### src/rtl/spi_slave_apb.sv
// Shared definitions for the APB memory responder: FSM state encoding and
// the fill value returned when the memory side stops answering.
package spi_slave_apb;

  typedef enum logic [1:0] {
    ST_IDLE = 2'd0,
    ST_REQ  = 2'd1,
    ST_RESP = 2'd2,
    ST_DONE = 2'd3
  } state_t;

  localparam logic [31:0] DEAD_BEEF = 32'hDEAD_BEEF;

endpackage

### src/rtl/apb_wait_timer.sv
// Wait counter for the memory handshake; expired is high during the
// LIMIT-th consecutive enabled cycle since the last clear.
module apb_wait_timer #(
  parameter int unsigned LIMIT = 255
) (
  input  logic clk,
  input  logic rst_n,
  input  logic clear,
  input  logic enable,
  output logic expired
);

  localparam logic [15:0] LAST = 16'(LIMIT - 1);

  logic [15:0] count_reg;

  always_ff @(posedge clk or negedge rst_n) begin
    if (!rst_n) begin
      count_reg <= '0;
    end else if (clear) begin
      count_reg <= '0;
    end else if (enable && (count_reg != LAST)) begin
      count_reg <= count_reg + 16'd1;
    end
  end

  assign expired = enable && (count_reg == LAST);

endmodule

### src/rtl/apb_mem_responder.sv
// APB slave that forwards a word-addressed window onto a req/gnt/rvalid
// memory port, with a bounded wait on the memory side.
module apb_mem_responder
  import spi_slave_apb::*;
#(
  parameter int unsigned                APB_ADDR_WIDTH = 32,
  parameter int unsigned                APB_DATA_WIDTH = 32,
  parameter int unsigned                MEM_ADDR_WIDTH = 16,
  parameter logic [APB_ADDR_WIDTH-1:0]  BASE_ADDR      = '0,
  parameter int unsigned                TIMEOUT_CYCLES = 255
) (
  input  logic                      pclk_i,
  input  logic                      preset_ni,
  input  logic                      psel_i,
  input  logic                      penable_i,
  input  logic [APB_ADDR_WIDTH-1:0] paddr_i,
  input  logic                      pwrite_i,
  input  logic [APB_DATA_WIDTH-1:0] pwdata_i,
  output logic [APB_DATA_WIDTH-1:0] prdata_o,
  output logic                      pready_o,
  output logic                      mem_req_o,
  input  logic                      mem_gnt_i,
  output logic                      mem_we_o,
  output logic [MEM_ADDR_WIDTH-1:0] mem_addr_o,
  output logic [APB_DATA_WIDTH-1:0] mem_wdata_o,
  input  logic                      mem_rvalid_i,
  input  logic [APB_DATA_WIDTH-1:0] mem_rdata_i,
  output logic                      timeout_o
);

  localparam logic [APB_DATA_WIDTH-1:0] TIMEOUT_DATA = APB_DATA_WIDTH'(DEAD_BEEF);

  state_t                    state_reg;
  state_t                    state_next;
  logic [APB_ADDR_WIDTH-1:0] offset;
  logic                      in_window;
  logic                      expired;
  logic                      timeout_hit;

  assign offset    = paddr_i - BASE_ADDR;
  assign in_window = (paddr_i >= BASE_ADDR) && ((offset >> MEM_ADDR_WIDTH) == '0);

  // Purely state-decoded so an asynchronous reset drops the request at once.
  assign mem_req_o = (state_reg == ST_REQ);
  assign pready_o  = (state_reg == ST_DONE) && psel_i && penable_i;

  assign timeout_hit = expired &&
                       (((state_reg == ST_REQ)  && !mem_gnt_i) ||
                        ((state_reg == ST_RESP) && !mem_rvalid_i));

  always_comb begin
    state_next = state_reg;
    case (state_reg)
      ST_IDLE: if (psel_i) state_next = in_window ? ST_REQ : ST_DONE;
      ST_REQ: begin
        if (mem_gnt_i)    state_next = mem_we_o ? ST_DONE : ST_RESP;
        else if (expired) state_next = ST_DONE;
      end
      ST_RESP: if (mem_rvalid_i || expired) state_next = ST_DONE;
      ST_DONE: if (pready_o || !psel_i) state_next = ST_IDLE;
      default: state_next = ST_IDLE;
    endcase
  end

  // Clearing on every transition restarts the count on entry to REQ and RESP.
  apb_wait_timer #(
    .LIMIT (TIMEOUT_CYCLES)
  ) u_wait_timer (
    .clk     (pclk_i),
    .rst_n   (preset_ni),
    .clear   (state_next != state_reg),
    .enable  ((state_reg == ST_REQ) || (state_reg == ST_RESP)),
    .expired (expired)
  );

  always_ff @(posedge pclk_i or negedge preset_ni) begin
    if (!preset_ni) begin
      state_reg   <= ST_IDLE;
      mem_we_o    <= 1'b0;
      mem_addr_o  <= '0;
      mem_wdata_o <= '0;
      prdata_o    <= '0;
      timeout_o   <= 1'b0;
    end else begin
      state_reg <= state_next;
      if ((state_reg == ST_IDLE) && psel_i) begin
        mem_we_o    <= pwrite_i;
        mem_addr_o  <= MEM_ADDR_WIDTH'(offset);
        mem_wdata_o <= pwdata_i;
        if (!in_window) prdata_o <= '0;
      end
      if ((state_reg == ST_RESP) && mem_rvalid_i) prdata_o <= mem_rdata_i;
      if (timeout_hit) begin
        prdata_o  <= TIMEOUT_DATA;
        timeout_o <= 1'b1;
      end
    end
  end

endmodule

### config.mk
export PLATFORM = asap7
export DESIGN_NAME = apb_mem_responder
export DESIGN_NICKNAME = d
export VERILOG_FILES = /design/src/rtl/spi_slave_apb.sv /design/src/rtl/apb_wait_timer.sv /design/src/rtl/apb_mem_responder.sv
export SDC_FILE = /design/constraint.sdc
export NUM_CORES = 1
export LEC_CHECK = 0
export ABC_AREA = 1
export ABC_CLOCK_PERIOD_IN_PS = 570
export BUFFER_PORTS_ARGS = -buffer_cell BUFx2_ASAP7_75t_R
export CORE_UTILIZATION = 49
export CORNER = WC
export DETAILED_ROUTE_END_ITERATION = 12
export PLACE_DENSITY = 0.78
export SETUP_SLACK_MARGIN = 40.0
export SLEW_MARGIN = 20
export SYNTH_ARGS = -nofsm -noshare
export SYNTH_HDL_FRONTEND = slang
export SYNTH_SLANG_ARGS = --single-unit
### constraint.sdc
# times in ps, capacitances in fF
create_clock -name pclk_i -period 570 [get_ports pclk_i]
set_clock_uncertainty 20 [all_clocks]
set_input_delay 114 -clock pclk_i [delete_from_list [all_inputs] [get_ports pclk_i]]
set_output_delay 114 -clock pclk_i [all_outputs]
set_load 5 [all_outputs]
== Word-level counts from Yosys, hierarchy flattened ==
Cells that the tools add are included.
Cells by class
  add/subtract/negate cells: 1
  equality and inequality tests: 7
  mux-type cells: 14
  reduce and logical (&&, ||, !) cells: 21
Operators by type and width (number)
  $mux W32: 4
  $logic_not A32 Y1: 1
  $mux W16: 2
  $add A16 B1 Y16 const B: 1
  $eq A16 B8 Y1 const B: 1
  $ne A16 B8 Y1 const B: 1
  $mux W2: 6
  $logic_and A1 B1 Y1: 9
  $pmux W2 S4: 1
  $eq A2 B2 Y1 const B: 2
  $logic_or A1 B1 Y1: 4
  $logic_not A1 Y1: 3
  $ne A3 B1 Y1 const B: 1
  $reduce_bool A3 Y1: 1
  $eq A2 B1 Y1 const B: 1
  $logic_not A2 Y1: 1
  $ne A2 B2 Y1: 1
  $reduce_and A2 Y1: 1
  $reduce_bool A2 Y1: 1
  $mux W1: 1
Word-level totals
  flip-flop bits (word level): 100
  output and inout bits: 84
  word-level logic and storage cells: 50

== Longest topological paths before layout ==
Gate-level depths: netlist (run 1).
  depth in word-level cells: 8
  mapped depth: 10

== By module ==
A second synthesis (run 1) with hierarchy kept.
Unflattened totals
  cells, all modules: 561
  area total of the unflattened synthesis: 79.986 µm²
By module, submodules not included
  apb_mem_responder: times used 1, cells each 408, area each 59.486 µm², sequential area each 31.843 µm²
  apb_wait_timer: times used 1, cells each 153, area each 20.499 µm², sequential area each 6.065 µm²

== Worst setup path after synthesis (run 1) ==
Ideal clock, no wire load.
  path kind: register to register
  start: reg u_wait_timer.count_reg[13]
  end: reg prdata_o[17]
  arrival: 421.0 ps
  setup slack: 95.7 ps
  stages on the path, launching flop included: 10
  buffers on the path: 3
  period minus slack after synthesis: 474.3 ps
  path through: DFFASRHQNx1 > AND2x2 > NAND2x1 > NOR2x1 > NAND2x1 > OR2x2 > BUFx2 > BUFx2 > AO32x1 > BUFx2
Between the ends
  word-level cells in the longest chain between the ends: 5
  elaborated cells between the ends (all ways): 7
Ends and longest elaborated chain
  from (decl): RTL line apb_wait_timer.sv:15  | logic [15:0] count_reg;
  from (signal assigned): RTL line apb_wait_timer.sv:23  | count_reg <= count_reg + 16'd1;
  $eq A16 B8 Y1 (*): RTL line apb_wait_timer.sv:27  | assign expired = enable && (count_reg == LAST);
  $logic_and A1 B1 Y1 (*): RTL line apb_wait_timer.sv:27
  $logic_and A1 B1 Y1 (*): RTL line apb_mem_responder.sv:47  | assign timeout_hit = expired &&
  $ne A3 B1 Y1 (no source line) or $reduce_bool A3 Y1 (tied branches)
  $reduce_and A2 Y1 (no source line)
  to (signal assigned): RTL line apb_mem_responder.sv:92  | if ((state_reg == ST_RESP) && mem_rvalid_i) prdata_o <= mem_rdata_i;
  to (decl): RTL line apb_mem_responder.sv:19  | output logic [APB_DATA_WIDTH-1:0] prdata_o,
Every way passes the cells marked *; elsewhere a longest branch is shown, timed or not.
A chain may end at the register's enable or synchronous reset.

== Worst setup path in the final report (run 1) ==
  start: reg state_reg[0]
  end: out pready_o
Between the ends
  word-level cells in the longest chain between the ends: 3
Ends and longest elaborated chain
  from (decl): RTL line apb_mem_responder.sv:33  | state_t state_reg;
  from (signal assigned): RTL line apb_mem_responder.sv:85  | state_reg <= state_next;
  $eq A2 B2 Y1: RTL line apb_mem_responder.sv:45  | assign pready_o = (state_reg == ST_DONE) && psel_i && penable_i;
  $logic_and A1 B1 Y1 (2 in series): RTL line apb_mem_responder.sv:45
  to (decl): RTL line apb_mem_responder.sv:20  | output logic pready_o,
Every way passes these cells.

==> results of run 1 <==
-- path summary, 6_finish.rpt --
| path | startpoint | cells after the start | end |
|---|---|---|---|
| worst max-delay path | state_reg[0] | 4 | pready_o |
| min in group pclk_i | mem_rdata_i[22] | 2 | prdata_o[22] |
| max in group asynchronous | preset_ni | 4 | mem_wdata_o[14] |
| worst min register to register | timeout_o | 1 | timeout_o |
| worst min-delay path | preset_ni | 2 | prdata_o[25] |
| worst max register to register | state_reg[1] | 9 | u_wait_timer.count_reg[3] |
-- through the flow --
stage	util, %	cell area, um2
4_1_cts	65.1	94.0
6_report	66.3	95.6
3_5_place_dp	63.6	91.8
5_1_grt	66.3	95.6
3_3_place_gp	63.6	91.8
2_1_floorplan	-	77.3
-- cell type report --
class / instances / area, um2 / area share, %
inverters: 124 / 5.51 / 5.76
tie cells: 100 / 4.37 / 4.57
repair buffers: 208 / 16.0 / 16.8
well taps: 88 / 2.57 / 2.68
flip-flops and latches: 100 / 37.9 / 39.6
clock buffers: 11 / 1.30 / 1.36
multi-input cells: 268 / 27.0 / 28.3
clock inverters: 5 / 0.904 / 0.945
-- cell usage in the layout, fill, tap and decap left out, drive strengths merged, types with 2 or more instances in the layout --
master     netlist  final
OR2              2      2
CKINVDC          0      2
AOI21            5      5
TIEHI            1    100
OA21             3      3
XNOR2            3      3
NOR3             9      9
AO21            75     75
AO32             8      8
AND3             2      2
OAI21           30     30
BUF             30    219
INV            124    127
AND2            16     16
DFFASRHQN      100    100
NAND2           20     20
NAND3            4      4
NOR2            87     87
XOR2             2      2
-- kinds of logic (layout without fill, tap and decap cells) --
logic type	after synthesis	count (layout)	synth area share (%)
AO/OA/AOI/OAI	122	122	16.5
XOR/XNOR	5	5	1.10
buffers and inverters	154	348	10.9
flip-flops	100	100	52.0
other	1	100	0.0600
AND/OR/NAND/NOR	141	141	19.5
-- worst max-delay path, stage by stage, from the launching register on --
cell         delay (ps)
DFFASRHQNx1         132
NOR2x1               38
NAND2x1              38
NOR2x1               22
BUFx2                44
-- cells in the mapped netlist (3+ instances only) --
| cell | n | area [um2] |
|---|---|---|
| AO32x1 | 8 | 0.933 |
| BUFx2 | 25 | 1.82 |
| NAND3x1 | 4 | 0.642 |
| AOI21x1 | 5 | 0.583 |
| NAND2x1 | 19 | 1.66 |
| NOR2x2 | 8 | 1.17 |
| OAI21x1 | 30 | 3.50 |
| NOR3x1 | 6 | 0.962 |
| DFFASRHQNx1 | 100 | 37.9 |
| NOR2x1 | 79 | 6.91 |
| AND2x2 | 16 | 1.40 |
| AO21x1 | 75 | 6.56 |
| OA21x2 | 3 | 0.306 |
| NOR3x2 | 3 | 0.875 |
| XNOR2x2 | 3 | 0.481 |
| BUFx3 | 4 | 0.350 |
| INVx1 | 121 | 5.29 |
-- metal layers --
metal / up-vias / share of wire (%) / routed length (um)
M2: 2743 / 34 / 517
M4: 131 / 12 / 176
M5: 0 / 8.4 / 129
M7: - / 0 / 0
M3: 385 / 46 / 707
M1: 2048 / - / -
M6: 0 / 0 / 0
-- what timing repair did --
item                       CTS  global route
resized for setup            0             0
setup buffers                0            11
setup endpoints to repair    0            16
hold buffers                 0             1
hold endpoints to repair     0             2
-- power groups by stage --
stage / sequential (W) / clock (W) / combinational [W]
4_1_cts: 0.000272 / 0.0000952 / 0.000426
5_1_grt: 0.000276 / 0.000100 / 0.000468
3_5_place_dp: 0.000276 / 0 / 0.000424
6_report: 0.000272 / 0.0000937 / 0.000449
3_3_place_gp: 0.000275 / 0 / 0.000420
2_1_floorplan: 0.000271 / 0 / 0.000342
==> flow_summary.yaml, run 1 <==
cells_and_area:
  layoutNonFillerInstCount: 904
  layout.nets: 914
  syn_to_final_growth_pct: 31.1
  reg_top3: "mem_wdata_o x32, prdata_o x32"
  antennaDiodeCount: 0
  nFillCells: 757
  drive_gt1_share_pct: 32.6
grt:
  m3_demand_to_capacity_share_in_global_routing_pct: 18.4
  grt_pass1_vias: 5205
  gr-usage-m2_pct: 20.1
  total_gr_overflow: 0
  global_route.usage.m4_pct: 2.97
  grt_start_max_net_pins: 81
  top_usage_layer: "M2"
  global_route.usage.total_pct: 9.37
  grt_pass1_wl_um: 2400
route:
  first_iter_violations: 74
  vias_per_cell: 5.87
  drt-pass1-iter-count: 4
  detail_route.wirelength_um: 1530
  ant_nets: 0
  drc_errors: 0
  route.vias.total: 5307
  wl_per_cell_um: 1.69
logic_synthesis:
  postSynth.asyncResetShare_pct: 100
  synth_sequential_area_ratio_pct: 52.0
  synth.ff_latch_count: 100
  avgSynthCellArea_um2: 0.139
  synth_ff_type: "DFFASRHQNx1"
  ys_types: 27
  cells_after_synth: 523
  post_synth_instance_area_um2: 72.9
  yosysWarningCount: 1
timing:
  maxSlewViolCount: 0
  max_freq_ghz: 1.98
  final_cycle_share_pct: 88.7
  final-setup-viol-count: 0
  worst_relative_slew_slack_pct: 20.5
  post-route-worst-setup-slack_ps: 64.2
  totalNegativeSetupSlack_ps: 0
  hold_ws_ps: 10.6
  tightestPinTransition_ps: 254
  finalHoldViolCount: 0
  rsz0062_at_grt: "false"
  period_needed_ps: 506
cts:
  clock-sinks: 100
  ctsRootBufferMaster: "BUFx4"
  cts-buffers-inserted: 9
  clock_tree.htree_level_count: 3
  worst_skew_pair.late_latency_ps: 97
  clk_transition_reported_paths_ps: 45
  clock_tree.buffer_depth: 2
  tritoncts: "done"
run_status:
  run_status: "finished clean"
setup_path:
  critical_path.max_fanout: 6
  critical_path_class: "flip-flop to output port"
  crit_required_ps: 436
  timing.critical_path.from_type: "flip-flop"
  critical_path_arrival_ps: 372
  critical_path.endpoint_type: "output port"
  timing.reg2reg.setup_slack_ps: 78
floorplanning:
  die_height_um: 14.2
  ioPinCount: 187
  die_area_um2: 202
  die_w_um: 14.2
  core_area_um2: 144
  placementRows: 44
  initial_core_util_pct: 50.5
pwr:
  p_per_area_mw_per_mm2: 8510
  p_sw_w: 0.000370
  part_of_the_power_in_combinational_logic_pct: 55.1
  power.ir.vdd_worst_mv: 2.39
  total_power_of_the_final_layout_w: 0.000814
  total_leakage_power_nw: 910
  switching_share_pct: 45.4
  power.clock.fraction_pct: 11.5
  power.sequential.fraction_pct: 33.4
  intPower_w: 0.000444
placement:
  dpl.cell_count: 874
  portBuffers: 186
  dp_worst_setup_slack_ps: 46.2
  dpl.hpwl_um: 1180
  globalplace.congestion: 0.565
flow_run:
  max_cap_violations: 0
min_path:
  worstHoldPathType: "input pin to asynchronous set/reset pin"
(Power assumes the default switching activity.)
==> run 2, diff against run 1 <==
--- a/config.mk
+++ b/config.mk
@@ -8,12 +8,12 @@
 export ABC_AREA = 1
 export ABC_CLOCK_PERIOD_IN_PS = 570
 export BUFFER_PORTS_ARGS = -buffer_cell BUFx2_ASAP7_75t_R
+export CORE_MARGIN = 1
 export CORE_UTILIZATION = 49
 export CORNER = WC
 export DETAILED_ROUTE_END_ITERATION = 12
 export PLACE_DENSITY = 0.78
 export SETUP_SLACK_MARGIN = 40.0
-export SLEW_MARGIN = 20
 export SYNTH_ARGS = -nofsm -noshare
 export SYNTH_HDL_FRONTEND = slang
 export SYNTH_SLANG_ARGS = --single-unit
==> constraint.sdc (replaced) <==
# times in ps, capacitances in fF
create_clock -name pclk_i -period 570 [get_ports pclk_i]
set_clock_uncertainty 20 [all_clocks]
set_input_delay 28.5 -clock pclk_i [delete_from_list [all_inputs] [get_ports pclk_i]]
set_output_delay 28.5 -clock pclk_i [all_outputs]
set_load 5 [all_outputs]
==> run 2 against run 1 <==
Global-route usage grew 1.7 points. Sequential share of layout area shrank 5.5 points. Hold slack lost 0.75 ps. Via count grew 21%. Critical path depth grew 1. Total power grew 8.0%. Utilization grew 11 points. Critical endpoint is now mem_addr_o[10]. Setup slack lost 3.7 ps. Non-clock buffer count grew 219. Flip-flop and latch count is the same. Highest routed layer unchanged. Clock-buffer cell count grew 1. Clock power shrank 6.0%.
==> flow_summary.yaml, run 2 (synthesized netlist as in run 1, its figures left out) <==
timing:
  max_freq_ghz: 1.96
  worst_relative_slew_slack_pct: 14.6
  tightestPinTransition_ps: 273
  finalHoldViolCount: 0
  post-route-worst-setup-slack_ps: 60.5
  period_needed_ps: 510
  maxSlewViolCount: 0
  totalNegativeSetupSlack_ps: 0
  final-setup-viol-count: 0
  final_cycle_share_pct: 89.4
  rsz0062_at_grt: "false"
grt:
  m3_demand_to_capacity_share_in_global_routing_pct: 24.2
  top_usage_layer: "M3"
  grt_pass1_vias: 6159
  global_route.usage.total_pct: 11.1
  gr-usage-m2_pct: 21.9
  total_gr_overflow: 0
  grt_pass1_wl_um: 2820
  global_route.usage.m4_pct: 3.15
  grt_start_max_net_pins: 88
run_status:
  run_status: "finished clean"
placement:
  dpl.hpwl_um: 1160
  placed_area_um2: 91.8
  portBuffers: 186
  globalplace.congestion: 0.553
  dp_worst_setup_slack_ps: 38.9
pwr:
  p_sw_w: 0.000391
  power.sequential.fraction_pct: 31.1
  power.clock.fraction_pct: 10.0
  intPower_w: 0.000487
  part_of_the_power_in_combinational_logic_pct: 58.9
  total_power_of_the_final_layout_w: 0.000879
  switching_share_pct: 44.5
  total_leakage_power_nw: 1120
  power.ir.vdd_worst_mv: 2.34
  p_per_area_mw_per_mm2: 7930
setup_path:
  critical_path_arrival_ps: 585
  timing.critical_path.from_type: "flip-flop"
  critical_path_class: "flip-flop to flip-flop"
  timing.critical_path.slowest_stage_cell: "DFFASRHQNx1"
  worstPathBufferInverterCount: 2
  critical_path.endpoint_type: "flip-flop"
  critical_path.max_fanout: 87
  crit_required_ps: 646
  timing.critical_path.cells: "AND3x1, BUFx5, NOR2x1, AO21x1, BUFx2"
  cp_max_stage_delay_ps: 133
  path_delay_family: "buffers and inverters"
flow_run:
  max_cap_violations: 0
floorplanning:
  placementRows: 44
  core_area_um2: 144
  initial_core_util_pct: 50.5
  die_area_um2: 202
  die_w_um: 14.2
  ioPinCount: 187
  die_height_um: 14.2
route:
  ant_nets: 0
  detailroute.wirelength.m4_um: 218
  drc_errors: 0
  detail_route.wirelength_um: 1860
  routedLengthm2_um: 550
  first_iter_violations: 122
  route.m3.wl_um: 964
  vias_per_cell: 5.74
  drt-pass1-iter-count: 4
  wl_per_cell_um: 1.66
  route.vias.total: 6448
cts:
  clock_tree.htree_level_count: 3
  cts-buffers-inserted: 9
  clk_transition_reported_paths_ps: 45
  ctsRootBufferMaster: "BUFx4"
  tritoncts: "done"
  clock-sinks: 100
  clock_tree.buffer_depth: 2
  worst_skew_pair.late_latency_ps: 97
cells_and_area:
  most_common_cell_after_layout_fill_and_taps_aside: "BUFx2"
  final_design_area_no_fill_um2: 111
  layout.nets: 1133
  drive_gt1_share_pct: 46.9
  antennaDiodeCount: 0
  reg_top3: "mem_wdata_o x32, prdata_o x32"
  fin_util_pct: 76.9
  mostFrequentLayoutCells: "BUFx2 (419), INVx1 (120), DFFASRHQNx1 (100), TIEHIx1 (100), NOR2x1 (79)"
  syn_to_final_growth_pct: 52.1
min_path:
  worstHoldPathType: "input pin to flip-flop"
-- run 2: area by class of cell --
class	count	area (um2)
clock buffer	12	1.24
clock inverter	4	0.598
fill	634	33.4
inverter	124	5.51
multi-input combinational	268	27.0
sequential	100	37.9
tap	88	2.57
tie	100	4.37
timing repair buffer	427	31.7
-- run 2: layer usage --
metal / part of all wire [%] / up-vias
M1: - / 2485
M2: 30 / 3362
M3: 52 / 476
M4: 12 / 125
M5: 6.9 / 0
M6: 0 / 0
M7: 0 / -
-- run 2: worst reg2reg max path, stage delays in order (launching register included) --
cell         delay [ps]
DFFASRHQNx1         133
AND3x1               71
BUFx5               121
NOR2x1               90
AO21x1               42
BUFx2                33
-- run 2: repair_timing --
item                                    4_1_cts  5_1_grt
endpoints found under the setup margin        5        4
pin swaps                                     1        0
cloned                                        0        0
hold buffers                                179       49
hold endpoints to repair                    142       26
setup buffers                                 2        3
-- run 2: power by group through the flow --
stage               registers (W)  logic, W  clock network, W
floorplan                0.000271  0.000342                 0
global placement         0.000275  0.000420                 0
detailed placement       0.000276  0.000425                 0
CTS                      0.000272  0.000502         0.0000891
global route             0.000277  0.000539         0.0000946
finish                   0.000273  0.000518         0.0000881
-- run 2: final timing paths --
| check | from | end | slack (ps) | cells after the start |
|---|---|---|---|---|
| setup / recovery | state_reg[0] | mem_addr_o[10] | 60 | 5 |
| hold / removal | mem_rdata_i[0] | prdata_o[0] | 10 | 6 |
| setup reg to reg | state_reg[0] | mem_addr_o[10] | 60 | 5 |
| hold reg to reg | timeout_o | timeout_o | 62 | 1 |
| max in group asynchronous | preset_ni | mem_addr_o[6] | 438 | 5 |
| min in group asynchronous | preset_ni | mem_wdata_o[15] | 16 | 5 |
-- run 2: through the flow --
stage,std cells,hold WS [ps]
2_1_floorplan,622,-19.7
3_3_place_gp,874,42.3
3_5_place_dp,874,43.6
4_1_cts,1071,-46.9
5_1_grt,1123,2.55
6_report,1123,9.89
==> run 3, diff against run 2 <==
--- a/config.mk
+++ b/config.mk
@@ -9,10 +9,10 @@
 export ABC_CLOCK_PERIOD_IN_PS = 570
 export BUFFER_PORTS_ARGS = -buffer_cell BUFx2_ASAP7_75t_R
 export CORE_MARGIN = 1
-export CORE_UTILIZATION = 49
+export CORE_UTILIZATION = 50
 export CORNER = WC
 export DETAILED_ROUTE_END_ITERATION = 12
-export PLACE_DENSITY = 0.78
+export PLACE_DENSITY = 0.79
 export SETUP_SLACK_MARGIN = 40.0
 export SYNTH_ARGS = -nofsm -noshare
 export SYNTH_HDL_FRONTEND = slang
==> run 3 against run 2 <==
Die area shrank 1.7%. Clock-buffer cell count grew 1. Largest power group unchanged. Register-to-register slack better by 7 ps. Clock power rose by 10%. Total power up 2.7%.
==> flow_summary.yaml, run 3 (synthesized netlist as in run 1, its figures left out) <==
run_status:
  run_status: "finished clean"
setup_path:
  timing.critical_path.cells: "AND3x1, BUFx6f, NOR2x1, AO21x1, BUFx2"
  crit_required_ps: 645
  timing.rr.start: "state_reg[0]"
  cp_max_stage_delay_ps: 132
  timing.critical_path.from_type: "flip-flop"
  critical_path.reg2reg.endpoint: "mem_wdata_o[4]"
  critical_path_class: "flip-flop to flip-flop"
  critical_path.endpoint_type: "flip-flop"
  critical_path_arrival_ps: 577
  timing.reg2reg.setup_slack_ps: 68
  critical_path.max_fanout: 98
  timing.critical_path.slowest_stage_cell: "DFFASRHQNx1"
  ff2ff_path_depth: 5
timing:
  tightestPinTransition_ps: 293
  final_cycle_share_pct: 88.1
  post-route-worst-setup-slack_ps: 67.8
  max_freq_ghz: 1.99
  final-setup-viol-count: 0
  worst_relative_slew_slack_pct: 8.42
  maxSlewViolCount: 0
  finalHoldViolCount: 0
  period_needed_ps: 502
  rsz0062_at_grt: "false"
  totalNegativeSetupSlack_ps: 0
pwr:
  power.ir.vdd_worst_mv: 2.67
  intPower_w: 0.000502
  power.sequential.fraction_pct: 30.3
  power.clock.fraction_pct: 10.7
  p_per_area_mw_per_mm2: 8100
  part_of_the_power_in_combinational_logic_pct: 58.9
  total_leakage_power_nw: 1130
  p_sw_w: 0.000399
  switching_share_pct: 44.2
route:
  detail_route.wirelength_um: 1930
  drc_errors: 0
  first_iter_violations: 143
  vias_per_cell: 5.82
  ant_nets: 0
  wl_per_cell_um: 1.72
  route.vias.total: 6550
  drt-pass1-iter-count: 4
cts:
  clock-sinks: 100
  worst_skew_pair.late_latency_ps: 97
  ctsRootBufferMaster: "BUFx4"
  clk_transition_reported_paths_ps: 48
  cts-buffers-inserted: 9
  tritoncts: "done"
  clock_tree.htree_level_count: 3
  clock_tree.buffer_depth: 2
placement:
  portBuffers: 186
  dp_worst_setup_slack_ps: 36.9
  dpl.hpwl_um: 1140
  globalplace.congestion: 0.573
cells_and_area:
  nFillCells: 589
  mostFrequentLayoutCells: "BUFx2 (419), INVx1 (120), DFFASRHQNx1 (100), TIEHIx1 (100), NOR2x1 (79)"
  drive_gt1_share_pct: 47.0
  multiInputGateArea_um2: 27.0
  regArea_um2: 37.9
  reg_top3: "mem_wdata_o x32, prdata_o x32"
  layout.nets: 1135
  antennaDiodeCount: 0
  most_common_cell_after_layout_fill_and_taps_aside: "BUFx2"
  syn_to_final_growth_pct: 52.9
floorplanning:
  die_height_um: 14.1
  die_area_um2: 198
  initial_core_util_pct: 51.0
  core_area_um2: 143
  die_w_um: 14.1
  ioPinCount: 187
  placementRows: 44
grt:
  grt_start_max_net_pins: 99
  grt_pass1_vias: 6261
  total_gr_overflow: 0
  grt_pass1_wl_um: 2890
  global_route.usage.total_pct: 11.4
flow_run:
  max_cap_violations: 0
min_path:
  start_point_of_the_worst_min_delay_path: "pwdata_i[16]"
  hold_path_depth: 5
  worstHoldPathType: "input pin to flip-flop"
  endpoint_worst_hold: "mem_wdata_o[16]"
==> run 3: cell count changes in the layout (fill, tap and decap cells not counted), sizes merged <==
| cell | before | now |
|---|---|---|
| INV | 127 | 126 |
| BUF | 439 | 442 |
==> run 3: worst max-delay path by stage <==
stage	end	cells after the start	from
after CTS	u_wait_timer.count_reg[15]	7	state_reg[1]
after global routing	mem_wdata_o[8]	5	state_reg[0]
after detailed placement	u_wait_timer.count_reg[7]	8	state_reg[0]
final	mem_wdata_o[4]	5	state_reg[0]
after floorplan	prdata_o[17]	9	u_wait_timer.count_reg[13]
after global placement	u_wait_timer.count_reg[7]	8	state_reg[0]
==> run 3: critical path, delay by kind of cell, from the launching register on <==
family	cells	cell delay, ps
flops	1	132
simple gates	2	123
compound gates	1	42
buf+inv	2	123
==> run 3: routing by layer <==
layer | routed length [um] | track usage, % | up-vias
M1 | - | - | 2488
M3 | 1020 | 24.7 | 518
M2 | 563 | 22.6 | 3401
M6 | 0 | 0 | 0
M7 | 0 | 0 | -
M4 | 221 | 3.70 | 143
M5 | 130 | 4.77 | 0
==> run 3: final cells by class <==
type	count	share of cell area [%]
clock buffer	13	1.39
clock inverter	3	0.471
inverter	124	4.94
multi-input combinational	268	24.3
sequential	100	34.0
tap	88	2.30
tie	100	3.92
timing repair buffer	429	28.7
==> run 3: metrics by stage <==
step,power (W),utilization [%],cell area (um2),std cells,hold slack [ps]
floorplan,0.000613,-,77.3,622,-19.7
CTS,0.000874,75.1,107,1071,-46.1
finish,0.000903,77.9,111,1125,9.24
detailed placement,0.000700,64.1,91.7,872,43.4
global placement,0.000694,64.1,91.7,872,42.6
global route,0.000930,77.9,111,1125,4.11
==> run 3: power by group through the flow <==
stage                      clock, W  sequential, W  combinational, W
after floorplan                   0       0.000271          0.000342
after global placement            0       0.000275          0.000420
after detailed placement          0       0.000276          0.000424
after CTS                 0.0000967       0.000272          0.000505
after global routing       0.000101       0.000278          0.000551
final                     0.0000970       0.000274          0.000532
==> run 3: timing repair <==
action	CTS	global route
hold buffers	179	49
pin swaps	1	1
endpoints found under the setup margin	5	4
endpoints found under the hold margin	146	26
setup buffers	4	5
